## config.mk

```make
export PLATFORM = ihp-sg13g2
export DESIGN_NAME = rf_alu_seq
export DESIGN_NICKNAME = d
export VERILOG_FILES = /design/src/rtl/rf_alu_seq.sv
export SDC_FILE = /design/constraint.sdc
export NUM_CORES = 1
export LEC_CHECK = 0
export BUFFER_PORTS_ARGS = -buffer_cell sg13g2_buf_2
export CAP_MARGIN = 20
export CORE_ASPECT_RATIO = 0.75
export CORE_MARGIN = 20
export CORE_UTILIZATION = 45
export CTS_BUF_LIST = sg13g2_buf_16
export CTS_CLUSTER_DIAMETER = 80
export DETAILED_ROUTE_END_ITERATION = 8
export GPL_ROUTABILITY_DRIVEN = 0
export PLACE_DENSITY_LB_ADDON = 0.3
export SYNTH_ARGS = -nofsm -noshare
export SYNTH_HDL_FRONTEND = slang
export SYNTH_SLANG_ARGS = --single-unit
```

## constraint.sdc

```tcl
create_clock -name clk -period 2.76 [get_ports clk]
set_input_delay 0.552 -clock clk [delete_from_list [all_inputs] [get_ports clk]]
set_output_delay 0.552 -clock clk [all_outputs]
set_load 0.1 [all_outputs]
```

## src/rtl/rf_alu_seq.sv

```systemverilog
// rf_alu_seq: instruction sequencer for the register-file/ALU datapath.
// Each accepted 32-bit word runs for one EXEC cycle and, for ALU and LDI,
// one WB cycle. The sequencer drives the datapath control lanes, registers
// the ALU zero/overflow results and counts retired instructions.
//
// state | meaning
// IDLE  | ready for a new word; in_ready = 1
// EXEC  | read ports and aluc driven; flags latched for ALU/CMP
// WB    | we = 1; s selects ALU result (ALU) or immediate (LDI)
module rf_alu_seq #(
    parameter int IMM_SEXT = 1,
    parameter int CNT_W    = 16
) (
    input  logic             clk,
    input  logic             rst,
    input  logic             in_valid,
    output logic             in_ready,
    input  logic [31:0]      in_instr,
    output logic [4:0]       ra,
    output logic [4:0]       rb,
    output logic [4:0]       rw,
    output logic             we,
    output logic             s,
    output logic [1:0]       aluc,
    output logic [31:0]      rd,
    input  logic             z,
    input  logic             v,
    output logic             z_flag,
    output logic             v_flag,
    output logic             done,
    output logic [CNT_W-1:0] retired
);

    typedef enum logic [1:0] {
        ST_IDLE = 2'd0,
        ST_EXEC = 2'd1,
        ST_WB   = 2'd2
    } state_t;

    localparam logic [1:0] OP_ALU = 2'b00;
    localparam logic [1:0] OP_LDI = 2'b01;
    localparam logic [1:0] OP_CMP = 2'b10;

    state_t             r_state;
    state_t             w_state_nxt;
    logic [31:0]        r_instr;
    logic               r_z_flag;
    logic               r_v_flag;
    logic               r_done;
    logic [CNT_W-1:0]   r_retired;

    logic               w_accept;
    logic               w_retire;
    logic               w_flag_upd;
    logic [1:0]         w_op;
    logic               w_is_alu_fmt;
    logic [15:0]        w_imm;
    logic [31:0]        w_imm_ext;

    assign w_op         = r_instr[31:30];
    assign w_is_alu_fmt = (w_op == OP_ALU) || (w_op == OP_CMP);
    assign w_imm        = r_instr[15:0];
    assign w_accept     = in_valid && in_ready;

    // Immediate extension selected at elaboration time.
    always_comb begin
        w_imm_ext = {16'h0000, w_imm};
        if (IMM_SEXT != 0) begin
            w_imm_ext = {{16{w_imm[15]}}, w_imm};
        end
    end

    // Next-state, retire and flag-capture decisions.
    always_comb begin
        w_state_nxt = r_state;
        w_retire    = 1'b0;
        w_flag_upd  = 1'b0;
        case (r_state)
            ST_IDLE: begin
                if (w_accept) begin
                    w_state_nxt = ST_EXEC;
                end
            end
            ST_EXEC: begin
                w_flag_upd = w_is_alu_fmt;
                if ((w_op == OP_ALU) || (w_op == OP_LDI)) begin
                    w_state_nxt = ST_WB;
                end else begin
                    w_state_nxt = ST_IDLE;
                    w_retire    = 1'b1;
                end
            end
            ST_WB: begin
                w_state_nxt = ST_IDLE;
                w_retire    = 1'b1;
            end
            default: begin
                w_state_nxt = ST_IDLE;
            end
        endcase
    end

    // Datapath control lanes decoded from the latched word only.
    always_comb begin
        in_ready = (r_state == ST_IDLE);
        we       = (r_state == ST_WB);
        s        = (r_state == ST_WB) && (w_op == OP_LDI);
        ra       = 5'd0;
        rb       = 5'd0;
        aluc     = 2'd0;
        rw       = 5'd0;
        rd       = w_imm_ext;
        if (w_is_alu_fmt) begin
            aluc = r_instr[29:28];
            ra   = r_instr[22:18];
            rb   = r_instr[17:13];
        end
        if (w_op == OP_ALU) begin
            rw = r_instr[27:23];
        end else if (w_op == OP_LDI) begin
            rw = r_instr[20:16];
        end
    end

    // State register; reset wins over a same-cycle accept.
    always_ff @(posedge clk) begin
        if (rst) begin
            r_state <= ST_IDLE;
        end else begin
            r_state <= w_state_nxt;
        end
    end

    // Instruction latch; the word is held until the next accept.
    always_ff @(posedge clk) begin
        if (rst) begin
            r_instr <= 32'h0000_0000;
        end else if (w_accept) begin
            r_instr <= in_instr;
        end
    end

    // Zero/overflow flags sampled at the end of EXEC for ALU and CMP.
    always_ff @(posedge clk) begin
        if (rst) begin
            r_z_flag <= 1'b0;
            r_v_flag <= 1'b0;
        end else if (w_flag_upd) begin
            r_z_flag <= z;
            r_v_flag <= v;
        end
    end

    // Retire pulse and wrapping retire counter.
    always_ff @(posedge clk) begin
        if (rst) begin
            r_done    <= 1'b0;
            r_retired <= '0;
        end else begin
            r_done <= w_retire;
            if (w_retire) begin
                r_retired <= r_retired + CNT_W'(1);
            end
        end
    end

    assign z_flag  = r_z_flag;
    assign v_flag  = r_v_flag;
    assign done    = r_done;
    assign retired = r_retired;

endmodule

```

==> out/results.tsv, run 1 <==
metric	value	unit
Worst Max-Slew Pin Slew	0.231	ns
Setup TNS	0	ns
CTS H-tree depth	3	
grt ovf	0	
initial core utilization	47.2	%
Port Buffers	107	
Slew HR	90.8	%
CTS tree	built	
# Taps	0	
maximum vdd drop	6.20	mV
Clock Latency Late Sink	0.16	ns
Leakage Power	288	nW
DR WL Metal3	4.21	mm
Total Routing Usage GR	6.64	%
final hold slack	0.294	ns
worst-path fanout max	8	
Vias/cell	4.90	
pre-CTS setup slack	1.20	ns
Total Power	0.00208	W
CP startpoint	r_instr[30]$_SDFFE_PP0P_	
vias in the first global route	2329	
Power Dens Cells	323	nW/um2
hold path endpoint	r_instr[28]$_SDFFE_PP0P_	
synthesized flop and latch total	53	
HP Start	r_instr[28]$_SDFFE_PP0P_	
min-delay worst type	register to register	
shortest period the worst path allows	1.64	ns
largest net degree at the start of global routing	9	
diode count	0	
final antenna-violating net count	0	
most frequent cells in the layout	buf_2 (107), nand2_1 (81), dfrbpq_1 (53), tiehi (53), a21oi_1 (46)	
CP cell instances	buf_1 > buf_1 > nand2_1 > a21oi_1 > buf_2	
max_cap viols	0	
number of antenna violations at the first check in global routing	0	
Top cell by count, worst path	buf_1	
Setup CP Type	register to output port	
synth warn	1	
global-route wire length before repair	15.8	mm
Setup Fix Bufs, Post-CTS	0	
Max clock buf depth	2	
Worst EP required	2.21	ns
Metal2 WL	5.99	mm
Final Skew	0.00425	ns
number of buffers created by CTS	9	
IO Pins	108	
FILL cells	567	
HPWL Detailed	8.53	mm
R2R setup slack	1.49	ns
Syn Area/Cell	15.4	um2
cts-stage hold buffer count	0	
Reg-to-Reg Start	r_state[1]$_SDFFE_PP0P_	
Max Freq	0.609	GHz
Setup crit end kind	output port	
Top FF cell, synth	dfrbpq_1	
ratio of cells with drive above 1 in the final layout	25.8	%
clk root buf	buf_16	
worst flop-to-flop path endpoint	r_instr[23]$_SDFFE_PP0P_	
nets@finish	501	
commonest non-fill, non-tap cell in the layout	buf_2	
Mapped Area	4940	um2
worst stage delay on the critical path	0.24	ns
fin worst setup slack	1.12	ns
Die H	131	um
clock slew at reported path FFs	0.02	ns
Metal4 wire length	68	um
die width	161	um
Cell variety after synth	27	
register area share after synthesis	52.6	%
routed length per placed instance	22.1	um
Synth-to-Final Area Change	30.6	%
R2R depth	7	
row count	23	
Slowest-stage cell, CP	buf_2	
post-route core utilization	61.6	%
initial DRC count	88	
Final Cycle Share	59.5	%
vias	2280	
Mapped Cells	321	
crit path DAT	1.09	ns
max-fanout violation count	0	
RSZ-0062 raised after global routing	false	
hold path depth	2	
startpoint types	register	
status	complete, no violations	
Slew Viols, Final	0	
setup violation total in the final timing report	0	
Detailed Route WL	10.3	mm
die area	21000	um2
DRC violations left	0	
# resized after CTS	0	
Pre-antenna DRT Iters	4	
Core Region	10500	um2
final hold vios	0	
number of clock sinks	53	
## worst max-delay path, delay by kind of cell (launching register included)
family / cells / cell delay, ns
buf+inv: 3 / 0.58
compound gates: 1 / 0.09
simple gates: 1 / 0.09
flops: 1 / 0.18
## how the worst max path moves through the flow
stage,endpoint,slack (ns),depth (start not counted)
2_1_floorplan,s,0.93,2
3_3_place_gp,r_instr[19]$_SDFFE_PP0P_,1.25,7
3_5_place_dp,r_instr[23]$_SDFFE_PP0P_,1.20,7
4_1_cts,rw[4],1.10,5
5_1_grt,rw[4],1.03,5
6_report,rw[4],1.12,5
## through the flow
stage / area [um2] / instances
3_5_place_dp: 6030 / 453
3_3_place_gp: 6030 / 453
4_1_cts: 6450 / 465
5_1_grt: 6450 / 465
6_report: 6450 / 465
2_1_floorplan: 5320 / 373
## area by class of cell
class / count / area, um2 / share of cell area, %
flip-flops and latches: 53 / 2600 / 40.2
repair buffers: 133 / 1160 / 18.0
tie cells: 53 / 385 / 5.96
multi-input cells: 205 / 1840 / 28.5
clock inverters: 3 / 16.3 / 0.253
clock buffers: 9 / 408 / 6.33
inverters: 9 / 49.0 / 0.759
## power by group
| part | switching [W] | internal, W | total (W) |
|---|---|---|---|
| registers | 0.0000122 | 0.00108 | 0.00109 |
| logic | 0.000232 | 0.0000625 | 0.000295 |
| clock network | 0.000219 | 0.000477 | 0.000696 |
## Yosys cell counts (6+ instances only)
cell type,instances,area share (%)
nor2b_1,18,3.3
inv_1,9,0.99
nor2_1,13,1.9
nor3_1,6,1.1
or3_1,6,1.5
mux2_1,7,2.6
nand2_1,81,12
a21oi_1,46,8.4
o21ai_1,8,1.5
buf_1,48,7.1
dfrbpq_1,53,53
## kinds of logic (layout without fill, tap and decap cells)
| kind of cell | Yosys count | in the layout | synth area share, % |
|---|---|---|---|
| buf+inv | 62 | 154 | 10.1 |
| compound gates | 56 | 56 | 10.4 |
| other cells | 1 | 53 | 0.147 |
| xor+xnor | 2 | 2 | 0.588 |
| flops | 53 | 53 | 52.6 |
| mux | 7 | 7 | 2.57 |
| simple gates | 140 | 140 | 23.7 |
## registers in the layout (all words and copies together), names as in the netlist
signal   cells
done         1
z_flag       1
retired     16
v_flag       1
r_state      2
r_instr     32
## layer usage
layer	up-vias	share of wire [%]	GRT usage, %
Metal1	1288	-	-
Metal2	978	58	17.7
Metal3	14	41	9.85
Metal4	0	0.66	0
Metal5	-	0	0
Note: power is estimated with default switching activity, not from simulation.
==> run 2, diff against run 1 <==
==> constraint.sdc (replaced) <==
create_clock -name clk -period 1.59 [get_ports clk]
set_input_delay 0.318 -clock clk [delete_from_list [all_inputs] [get_ports clk]]
set_output_delay 0.318 -clock clk [all_outputs]
set_load 0.1 [all_outputs]
==> run 2 against run 1 <==
  * Die area stayed put
  * Global-route usage is 0.30 points higher
  * Via count is 2.3% higher
  * Clock skew decreased by 0.0012 ns
  * Critical path type is now register to register
==> out/results.tsv, run 2 (synthesized netlist as in run 1, its figures left out) <==
metric	value	unit
status	complete, no violations	
clk root buf	buf_16	
number of buffers created by CTS	9	
Clock Latency Late Sink	0.16	ns
Setup crit end kind	register	
cts-stage hold buffer count	0	
vias in the first global route	2419	
Setup Fix Bufs, Post-CTS	0	
Port Buffers	107	
maximum vdd drop	23.4	mV
Core Region	10500	um2
hold path endpoint	r_instr[28]$_SDFFE_PP0P_	
diode count	0	
CTS H-tree depth	3	
Final Skew	0.00301	ns
min-delay worst type	register to register	
number of antenna violations at the first check in global routing	0	
HP Start	r_instr[28]$_SDFFE_PP0P_	
shortest period the worst path allows	1.28	ns
worst-path fanout max	8	
R2R depth	5	
final antenna-violating net count	0	
Reg with most FFs	r_instr	
Max Freq	0.780	GHz
max_cap viols	0	
Metal2 WL	6.40	mm
Total Routing Usage GR	6.94	%
max-fanout violation count	0	
pre-CTS setup slack	0.363	ns
nets@finish	506	
setup violation total in the final timing report	0	
die width	161	um
grt ovf	0	
Vias/cell	4.96	
initial core utilization	47.2	%
Slew HR	90.9	%
Setup TNS	0	ns
Power Dens Cells	559	nW/um2
hold path depth	2	
most frequent cells in the layout	buf_2 (107), nand2_1 (81), dfrbpq_1 (53), tiehi (53), a21oi_1 (46)	
DR WL Metal3	4.15	mm
CTS tree	built	
startpoint types	register	
Die H	131	um
Final Cycle Share	80.7	%
share of power burned in registers	52.2	%
Pre-antenna DRT Iters	4	
Detailed Route WL	10.6	mm
die area	21000	um2
R2R setup slack	0.31	ns
FILL cells	567	
number of clock sinks	53	
HPWL Detailed	8.72	mm
Reg-to-Reg Start	r_state[0]$_SDFFE_PP0P_	
DRC violations left	0	
Switch Pwr	0.000816	W
Worst EP required	1.63	ns
commonest non-fill, non-tap cell in the layout	buf_2	
routed length per placed instance	22.7	um
CP startpoint	r_state[0]$_SDFFE_PP0P_	
Comb pwr share	14.3	%
largest net degree at the start of global routing	9	
Leakage Power	284	nW
vias	2332	
row count	23	
initial DRC count	133	
fin worst setup slack	0.307	ns
final hold slack	0.290	ns
Metal4 wire length	95	um
ratio of cells with drive above 1 in the final layout	25.7	%
Net Sw Frac	22.5	%
IO Pins	108	
clock slew at reported path FFs	0.02	ns
crit path DAT	1.33	ns
Synth-to-Final Area Change	31.5	%
clock share of power	33.5	%
global-route wire length before repair	16.5	mm
Max clock buf depth	2	
final hold vios	0	
worst flop-to-flop path endpoint	retired[13]$_SDFFE_PP0P_	
Worst Max-Slew Pin Slew	0.229	ns
Pint	0.00281	W
# resized after CTS	0	
Slew Viols, Final	0	
# Taps	0	
Setup CP Type	register to register	
max FFs per register	32	
RSZ-0062 raised after global routing	false	
-- run 2: cell types whose count changed in the layout (fill, tap and decap cells not counted) --
cell	before	now
buf_1	26	31
nor3_1	6	5
nor3_2	2	3
-- run 2: power groups by stage --
| stage | Sequential, W | Combinational, W | Clock [W] |
|---|---|---|---|
| 2_1_floorplan | 0.00192 | 0.000392 | 0 |
| 3_3_place_gp | 0.00191 | 0.000514 | 0 |
| 3_5_place_dp | 0.00191 | 0.000519 | 0 |
| 4_1_cts | 0.00189 | 0.000521 | 0.00124 |
| 5_1_grt | 0.00190 | 0.000550 | 0.00127 |
| 6_report | 0.00189 | 0.000519 | 0.00122 |
-- run 2: area by class of cell --
| class | instances | area [um2] | area share (%) |
|---|---|---|---|
| Clock inverter | 3 | 16.3 | 0.251 |
| Sequential cell | 53 | 2600 | 40.0 |
| Tie cell | 53 | 385 | 5.92 |
| Timing Repair Buffer | 138 | 1200 | 18.4 |
| Inverter | 9 | 49.0 | 0.754 |
| Clock buffer | 9 | 408 | 6.28 |
| Multi-Input combinational cell | 205 | 1850 | 28.4 |
-- run 2: critical path, cell delays in order (launching register included) --
cell and delay [ns]:
dfrbpq_1 0.20, nand3b_1 0.18, a21o_1 0.24, buf_1 0.20, nor3_1 0.16, mux2_1 0.19
-- run 2: stage by stage --
stage	util [%]	cell area, um2	power [W]	instances
2_1_floorplan	-	5330	0.00231	373
3_3_place_gp	58.0	6070	0.00242	458
3_5_place_dp	58.0	6070	0.00243	458
4_1_cts	62.0	6500	0.00365	470
5_1_grt	62.0	6500	0.00372	470
6_report	62.0	6500	0.00363	470
-- run 2: worst max-delay path by stage --
stage | slack (ns) | to
3_3_place_gp | 0.41 | retired[15]$_SDFFE_PP0P_
3_5_place_dp | 0.36 | retired[11]$_SDFFE_PP0P_
6_report | 0.31 | retired[13]$_SDFFE_PP0P_
5_1_grt | 0.20 | retired[11]$_SDFFE_PP0P_
2_1_floorplan | 0.03 | r_instr[0]$_SDFFE_PP0P_
4_1_cts | 0.31 | ra[1]
-- run 2: per-layer routing --
layer | up-vias | GRT usage, % | part of all wire [%]
Metal4 | 0 | 0 | 0.89
Metal5 | - | 0 | 0
Metal1 | 1303 | - | -
Metal3 | 13 | 9.75 | 39
Metal2 | 1016 | 19.2 | 60
==> run 3, diff against run 2 <==
==> constraint.sdc (replaced) <==
create_clock -name clk -period 1.3 [get_ports clk]
set_input_delay 0.26 -clock clk [delete_from_list [all_inputs] [get_ports clk]]
set_output_delay 0.26 -clock clk [all_outputs]
set_load 0.1 [all_outputs]
==> run 3 against run 2 <==
  * Setup slack got worse by 0.22 ns
  * Critical endpoint is now rw[4]
  * Clock skew fell by 0.0012 ns
  * Sequential share of layout area fell by 1.5 points
  * Power rose by 24%
==> out/results.tsv, run 3 (synthesized netlist as in run 1, its figures left out) <==
metric	value	unit
global-route wire length before repair	16.6	mm
startpoint types	register	
post-route core utilization	64.7	%
commonest non-fill, non-tap cell in the layout	buf_2	
# Taps	0	
final antenna-violating net count	0	
nets@finish	507	
die width	161	um
Pint	0.00349	W
grt ovf	0	
R2R depth	5	
worst-path fanout max	8	
Setup CP Type	register to output port	
max-fanout violation count	0	
maximum vdd drop	12.2	mV
Slew HR	90.9	%
max_cap viols	0	
Vias/cell	4.96	
min-delay worst type	input port to register	
Synth-to-Final Area Change	37.1	%
die area	21000	um2
ratio of cells with drive above 1 in the final layout	28.2	%
R2R setup slack	0.17	ns
shortest period the worst path allows	1.21	ns
Switch Pwr	0.00100	W
Max Freq	0.824	GHz
Metal2 WL	6.36	mm
Max clock buf depth	2	
fin worst setup slack	0.0858	ns
Worst EP required	1.04	ns
CTS tree	built	
Metal4 wire length	105	um
most frequent cells in the layout	buf_2 (107), nand2_1 (81), tiehi (53), dfrbpq_1 (48), a21oi_1 (46)	
routed length per placed instance	22.7	um
status	complete, no violations	
share of power burned in registers	51.7	%
Reg with most FFs	r_instr	
Clock Latency Late Sink	0.16	ns
clock slew at reported path FFs	0.02	ns
number of buffers created by CTS	9	
number of antenna violations at the first check in global routing	0	
crit path DAT	0.95	ns
final hold vios	0	
DRC violations left	0	
cts-stage hold buffer count	0	
max FFs per register	32	
worst flop-to-flop path endpoint	retired[15]$_SDFFE_PP0P_	
RSZ-0062 raised after global routing	false	
Net Sw Frac	22.3	%
Slew Viols, Final	0	
Detailed Route WL	10.8	mm
HP Start	in_instr[14]	
hold path depth	3	
Port Buffers	107	
Setup TNS	0	ns
Final Cycle Share	93.4	%
initial core utilization	47.2	%
Comb pwr share	15.1	%
row count	23	
Leakage Power	275	nW
CTS H-tree depth	3	
largest net degree at the start of global routing	9	
Final Skew	0.00180	ns
Worst Max-Slew Pin Slew	0.228	ns
clock share of power	33.3	%
number of clock sinks	53	
Power Dens Cells	663	nW/um2
Total Routing Usage GR	7.01	%
Core Region	10500	um2
hold path endpoint	r_instr[14]$_SDFFE_PP0P_	
top sig layer	Metal4	
initial DRC count	94	
vias in the first global route	2412	
HPWL Detailed	8.99	mm
DR WL Metal3	4.33	mm
design area	6770	um2
IO Pins	108	
vias	2358	
Pre-antenna DRT Iters	4	
clk root buf	buf_16	
diode count	0	
Reg-to-Reg Start	r_state[1]$_SDFFE_PP0P_	
Die H	131	um
placed cell area	6330	um2
pre-CTS setup slack	0.183	ns
setup violation total in the final timing report	0	
Setup crit end kind	output port	
run 3: per-stage QoR:
stage               std cells  hold WS [ns]  power (W)
floorplan                 373         0.276    0.00283
global placement          459         0.285    0.00301
detailed placement        459         0.290    0.00301
CTS                       475         0.258    0.00452
global route              475         0.257    0.00461
finish                    475         0.270    0.00449
run 3: power by group through the flow:
stage / Combinational, W / Sequential [W] / Clock, W
final: 0.000676 / 0.00232 / 0.00149
after global routing: 0.000712 / 0.00233 / 0.00158
after CTS: 0.000678 / 0.00232 / 0.00153
after detailed placement: 0.000676 / 0.00234 / 0
after global placement: 0.000670 / 0.00234 / 0
after floorplan: 0.000479 / 0.00235 / 0
run 3: metal layers:
layer | global-route usage, % | vias up
Metal5 | 0 | -
Metal4 | 0 | 0
Metal3 | 10.3 | 25
Metal2 | 18.8 | 1030
Metal1 | - | 1303
run 3: layout make-up:
class / count / area [um2]
Clock buffer: 9 / 408
Clock inverter: 7 / 38.1
Fill cell: 559 / 3700
Inverter: 9 / 49.0
Multi-Input combinational cell: 205 / 1850
Sequential cell: 53 / 2610
Tie cell: 53 / 385
Timing Repair Buffer: 139 / 1440
run 3: timing repair:
| item | in CTS | in global routing |
|---|---|---|
| resized for setup | 0 | 1 |
| setup buffers | 0 | 0 |
| endpoints found under the setup margin | 0 | 1 |
run 3: how the worst max path moves through the flow:
stage	slack, ns	cells after the start	endpoint	startpoint
2_1_floorplan	-0.06	3	aluc[0]	r_instr[30]$_SDFFE_PP0P_
3_3_place_gp	0.25	5	retired[15]$_SDFFE_PP0P_	r_state[1]$_SDFFE_PP0P_
3_5_place_dp	0.18	5	retired[15]$_SDFFE_PP0P_	r_state[1]$_SDFFE_PP0P_
4_1_cts	0.04	4	rw[1]	r_instr[30]$_SDFFE_PP0P_
5_1_grt	0.002	4	rw[4]	r_instr[30]$_SDFFE_PP0P_
6_report	0.09	4	rw[4]	r_instr[30]$_SDFFE_PP0P_
run 3: critical path, stage by stage (launching register included):
cell      delay [ns]
dfrbpq_1        0.22
inv_1           0.13
nand2_1         0.08
a21oi_1         0.20
buf_16          0.15
